[config.mk]
export PLATFORM = ihp-sg13g2
export DESIGN_NAME = conv_line_sequencer
export DESIGN_NICKNAME = d
export VERILOG_FILES = /design/src/rtl/conv_line_sequencer.sv
export SDC_FILE = /design/constraint.sdc
export NUM_CORES = 1
export LEC_CHECK = 0
export BUFFER_PORTS_ARGS = -buffer_cell sg13g2_buf_2
export CAP_MARGIN = 5
export CORE_AREA = 25 25 145 148
export DETAILED_ROUTE_END_ITERATION = 12
export DIE_AREA = 0 0 170 173
export PLACE_DENSITY = 0.58
export SLEW_MARGIN = 40
export SYNTH_ARGS = -nofsm -noshare
export SYNTH_HDL_FRONTEND = slang
export SYNTH_SLANG_ARGS = --single-unit
export TNS_END_PERCENT = 50
[constraint.sdc]
create_clock -name lcd_pclk -period 1.44 [get_ports lcd_pclk]
set_clock_uncertainty 0.2 [all_clocks]
set_input_delay 0.072 -clock lcd_pclk [delete_from_list [all_inputs] [get_ports lcd_pclk]]
set_output_delay 0.072 -clock lcd_pclk [all_outputs]
set_load 0.01 [all_outputs]
[src/rtl/conv_line_sequencer.sv]
// Purpose : frame-level sequencer for the 3x3 window filter (ROM fetch, line-buffer FIFOs, window stage).
// Latency : buf_wr_en/buf_rd_en follow the ROM fetch by 1 cycle, win_valid follows buf_rd_en by 1 cycle.
// Backpr. : none on the strobes; stalls only in WAIT_BUSY (fifo_rst_busy) and LINE_WAIT (line_start).
//
// Ports:
//   lcd_pclk, rst_n        clock, asynchronous active-low reset
//   frame_start            pulse: start a frame, or abort and restart one in progress
//   line_start             pulse: request one output row (valid only in LINE_WAIT)
//   fifo_rst_busy          line-buffer FIFO still busy after its reset
//   rom_addr               ROM address (ROM data arrives one cycle later)
//   buf_wr_en, buf_rd_en   line-buffer write / read-all strobes, aligned to ROM data
//   win_valid              window stage valid, one cycle after buf_rd_en
//   fifo_rst_n             line-buffer FIFO reset, active-low
//   out_row                current output row 0..PIC_HEIGHT-3
//   busy, frame_done       not-idle flag, end-of-frame pulse
//   err_overrun            sticky: line_start arrived when no row could be accepted
module conv_line_sequencer #(
    parameter int PIC_WIDTH  = 250,
    parameter int PIC_HEIGHT = 250,
    parameter int ADDR_W     = 16,
    parameter int RST_CYCLES = 8
) (
    input  logic              lcd_pclk,
    input  logic              rst_n,
    input  logic              frame_start,
    input  logic              line_start,
    input  logic              fifo_rst_busy,
    output logic [ADDR_W-1:0] rom_addr,
    output logic              buf_wr_en,
    output logic              buf_rd_en,
    output logic              win_valid,
    output logic              fifo_rst_n,
    output logic [10:0]       out_row,
    output logic              busy,
    output logic              frame_done,
    output logic              err_overrun
);

    localparam int CNT_W = $clog2(2 * PIC_WIDTH + RST_CYCLES);

    localparam logic [CNT_W-1:0] RST_LAST  = CNT_W'(RST_CYCLES - 1);
    localparam logic [CNT_W-1:0] PRE_LAST  = CNT_W'(2 * PIC_WIDTH - 1);
    localparam logic [CNT_W-1:0] LINE_LAST = CNT_W'(PIC_WIDTH - 1);
    localparam logic [CNT_W-1:0] DONE_LAST = CNT_W'(1);
    localparam logic [10:0]      LAST_ROW  = 11'(PIC_HEIGHT - 3);

    typedef enum logic [2:0] {
        IDLE,
        FLUSH,
        WAIT_BUSY,
        PREFILL,
        LINE_WAIT,
        LINE,
        DONE
    } state_t;

    state_t           state;
    logic [CNT_W-1:0] cnt;

    logic fetch;
    logic fetch_line;
    logic last_row;
    logic req_err;

    always_comb begin
        fetch      = (state == PREFILL) || (state == LINE);
        fetch_line = (state == LINE);
        last_row   = (out_row == LAST_ROW);
        // line_start is only meaningful in LINE_WAIT; IDLE silently ignores it
        req_err    = line_start && (state != IDLE) && (state != LINE_WAIT);
    end

    always_ff @(posedge lcd_pclk or negedge rst_n) begin
        if (!rst_n) begin
            state       <= IDLE;
            cnt         <= '0;
            rom_addr    <= '0;
            buf_wr_en   <= 1'b0;
            buf_rd_en   <= 1'b0;
            win_valid   <= 1'b0;
            fifo_rst_n  <= 1'b1;
            out_row     <= '0;
            busy        <= 1'b0;
            frame_done  <= 1'b0;
            err_overrun <= 1'b0;
        end else begin
            frame_done <= 1'b0;

            // frame_start beats a simultaneous line_start
            if (frame_start) begin
                err_overrun <= 1'b0;
            end else if (req_err) begin
                err_overrun <= 1'b1;
            end

            if (frame_start) begin
                // start or abort: flush the strobe pipeline so nothing stray reaches the buffers
                state      <= FLUSH;
                cnt        <= '0;
                fifo_rst_n <= 1'b0;
                rom_addr   <= '0;
                out_row    <= '0;
                busy       <= 1'b1;
                buf_wr_en  <= 1'b0;
                buf_rd_en  <= 1'b0;
                win_valid  <= 1'b0;
            end else begin
                // strobes trail the fetch and keep draining across state changes
                buf_wr_en <= fetch;
                buf_rd_en <= fetch_line;
                win_valid <= buf_rd_en;

                case (state)
                    IDLE: begin
                        cnt <= '0;
                    end
                    FLUSH: begin
                        if (cnt == RST_LAST) begin
                            fifo_rst_n <= 1'b1;
                            cnt        <= '0;
                            state      <= WAIT_BUSY;
                        end else begin
                            cnt <= cnt + 1'b1;
                        end
                    end
                    WAIT_BUSY: begin
                        if (!fifo_rst_busy) begin
                            cnt   <= '0;
                            state <= PREFILL;
                        end
                    end
                    PREFILL: begin
                        rom_addr <= rom_addr + 1'b1;
                        if (cnt == PRE_LAST) begin
                            cnt   <= '0;
                            state <= LINE_WAIT;
                        end else begin
                            cnt <= cnt + 1'b1;
                        end
                    end
                    LINE_WAIT: begin
                        if (line_start) begin
                            cnt   <= '0;
                            state <= LINE;
                        end
                    end
                    LINE: begin
                        if (cnt == LINE_LAST) begin
                            cnt <= '0;
                            if (last_row) begin
                                // hold the final address so rom_addr never passes W*H-1
                                state <= DONE;
                            end else begin
                                rom_addr <= rom_addr + 1'b1;
                                out_row  <= out_row + 11'd1;
                                state    <= LINE_WAIT;
                            end
                        end else begin
                            rom_addr <= rom_addr + 1'b1;
                            cnt      <= cnt + 1'b1;
                        end
                    end
                    DONE: begin
                        // two cycles lets the last buf_wr_en/buf_rd_en/win_valid leave the pipe
                        if (cnt == DONE_LAST) begin
                            frame_done <= 1'b1;
                            out_row    <= '0;
                            rom_addr   <= '0;
                            busy       <= 1'b0;
                            cnt        <= '0;
                            state      <= IDLE;
                        end else begin
                            cnt <= cnt + 1'b1;
                        end
                    end
                    default: begin
                        state <= IDLE;
                    end
                endcase
            end
        end
    end

endmodule
==> out/results.txt <==
Clk root buf -> buf_4
Max Fanout on Critical Path -> 6
Crit Path Class -> reg2reg
Avg WL per Cell -> 23.0 microns
Seq/Total Area, Yosys -> 45.9%
Reg clk slew, reported paths -> 0.05 ns
Crit path required time -> 1.36 ns
Arr. time, crit path -> 1.45 ns
Final hold viol count -> 0
Worst Tran Pin Value -> 0.235 ns
Slowest-stage cell, CP -> dfrbpq_2
Detailed Routing Iterations Pass 1 -> 4
Synth cell types -> 34
DR vias -> 2651
Status -> finished, violations left
Yosys reg bits -> 46
Die H -> 173 microns
Slowest Stage Delay on Critical Path -> 0.20 ns
Worst vdd ir -> 13.2 mV
Skew-Pair Late Insertion Delay -> 0.24 ns
Place WS -> -0.135 ns
Achievable Freq -> 651 MHz
Relative slew slack -> 90.6%
# fillers -> 926
Hold crit path type -> reg2reg
Largest net degree at the start of global routing -> 9
Gr usage total -> 5.02%
Max-fanout violation count -> 0
DP Wirelength -> 8160 microns
Area Overhead vs Synth -> 30.8%
Slew Viols, Final -> 0
Initial detailed-routing violation count -> 132
Final setup violation count -> 29
Initial Util -> 33.9%
Post-route DRC -> 0
Number of port buffers -> 38
RSZ-0062 raised after global routing -> true
Placed Area -> 5910 sq um
RePlAce Congestion -> 0.497
Yosys warns -> 1
Detail-routed via count per cell -> 5.81
Fin area -> 6410 sq um
Crit path cell chain -> buf_8, nor4_2, nand4_1, a22oi_1, buf_2, buf_8, nand4_1, xor2_1, nor2_1
Layout cell share with drive strength beyond 1 -> 23.2%
Maxcap violations -> 0
TritonCTS Sinks -> 46
Crit share post-route -> 107%
Multi-input logic area -> 2500 sq um
Setup slack after layout -> -0.0971 ns
CTS tree -> done
Antenna violations before repair -> 0
Fin Hold WS -> 0.0721 ns
Mapped cell area -> 4900 sq um
Mapped Nets -> 310
GRT Residual Overflow -> 0
Register area -> 2270 sq um
Commonest non-fill, non-tap cell in the layout -> buf_1
Clock Path Buffers -> 2
Nets -> 456
Prevailing post-synth register cell -> dfrbpq_1
Syn Area/Cell -> 16.1 sq um
Total CTS buffers -> 9
Power Dens Cells -> 398 nW/um^2
Row count -> 32
Post-Route WL -> 10500 microns
First-pass GRT wire length -> 17100 microns
Synth Instances -> 305
ANT nets after route -> 0
N_taps -> 0
Commonest cells after routing, fill and taps aside -> buf_1 (87), buf_2 (49), dfrbpq_1 (38)
Hold Crit Start -> buf_rd_en$_DFF_PN0_
Crit path time final -> 1.54 ns
Die area -> 29400 sq um
H-Tree Depth -> 3
Failing checks -> negative setup slack
Core footprint -> 14500 sq um
R2r startpoint -> cnt[7]$_DFFE_PN0P_
Vias in the first global route -> 2738
Crit end category -> flop
# diodes -> 0
CP Launch Point -> cnt[7]$_DFFE_PN0P_
Ports -> 39
Startpoint Class -> flop
Die X -> 170 microns
Lkg Pwr -> 527 nW
-- state kept, by name, summed over array words and instances, names as in the netlist --
register,count
buf_rd_en,1
buf_wr_en,1
busy,1
cnt,9
err_overrun,1
fifo_rst_n,1
frame_done,1
out_row,11
rom_addr,16
state,3
win_valid,1
-- Yosys cell counts (4+ instances only) --
library cell  count  area share, %
o21ai_1          25            4.6
nand3b_1          9            2.3
nand3_1          15            2.8
xor2_1           17            5.0
nand2b_1         11            2.0
buf_4             5            1.5
xnor2_1           7            2.1
a21oi_1          11            2.0
nand2_1          13            1.9
inv_1            12            1.3
nor3_1           14            2.6
dfrbpq_1         46             46
and2_1            9            1.7
nand4_1          10            2.2
nor2_1           37            5.5
buf_1             4           0.59
nor2b_1           9            1.7
mux2_1            6            2.2
and3_1            4            1.0
a21o_1            7            1.8
and4_1            4            1.2
nor4_1            4           0.89
-- path summary, 6_finish.rpt --
path / end / slack (ns) / cells past startpoint
max in group asynchronous: rom_addr[8]$_DFFE_PN0P_ / 0.43 / 4
min reg2reg: win_valid$_DFF_PN0_ / 0.07 / 1
max reg2reg: out_row[8]$_DFFE_PN0P_ / -0.1 / 9
min: win_valid$_DFF_PN0_ / 0.07 / 1
max: out_row[8]$_DFFE_PN0P_ / -0.1 / 9
min in group asynchronous: cnt[0]$_DFFE_PN0P_ / 0.23 / 2
-- logic make-up after synthesis --
logic type	synth area share (%)
AO/OA/AOI/OAI	10.1
XOR/XNOR	7.10
buffers and inverters	5.07
flip-flops	45.9
multiplexers	2.22
AND/OR/NAND/NOR	29.6
-- layout make-up --
cell class,count,area share (%)
clock buffers,14,2.60
multi-input cells,232,38.9
flip-flops and latches,46,35.4
repair buffers,149,21.8
inverters,13,1.13
clock inverters,2,0.170
-- routing by layer --
layer,global-route usage [%],routed length (microns)
Metal5,0,0
Metal4,0,228
Metal3,7.44,4380
Metal2,13.2,5880
-- worst max-delay path: cells and delay by family, from the launching register on --
kind / cells / cell delay, ns
AO/OA/AOI/OAI: 1 / 0.15
XOR/XNOR: 1 / 0.12
buffers and inverters: 3 / 0.28
flip-flops: 1 / 0.20
AND/OR/NAND/NOR: 4 / 0.47
-- timing repair --
item	in CTS	in global routing
setup endpoints to repair	32	38
gates resized for setup	17	17
hold buffers	4	0
pin swaps	18	6
setup buffers	8	2
hold endpoints to repair	8	0
-- stage by stage --
stage                     setup TNS (ns)  total power [mW]  std cells  utilization [%]
after global routing               -4.35              2.65        456             44.4
after global placement             -1.69              1.96        426             40.9
after detailed placement           -2.53              1.96        426             40.9
final                              -1.38              2.55        456             44.4
after floorplan                   -0.406              1.88        305                -
after CTS                         -0.908              2.56        454             43.7
-- power breakdown --
group | internal (mW) | switching [mW]
combinational | 0.0939 | 0.112
clock | 0.273 | 0.313
sequential | 1.75 | 0.0129
Note: power is estimated with default switching activity, not from simulation.
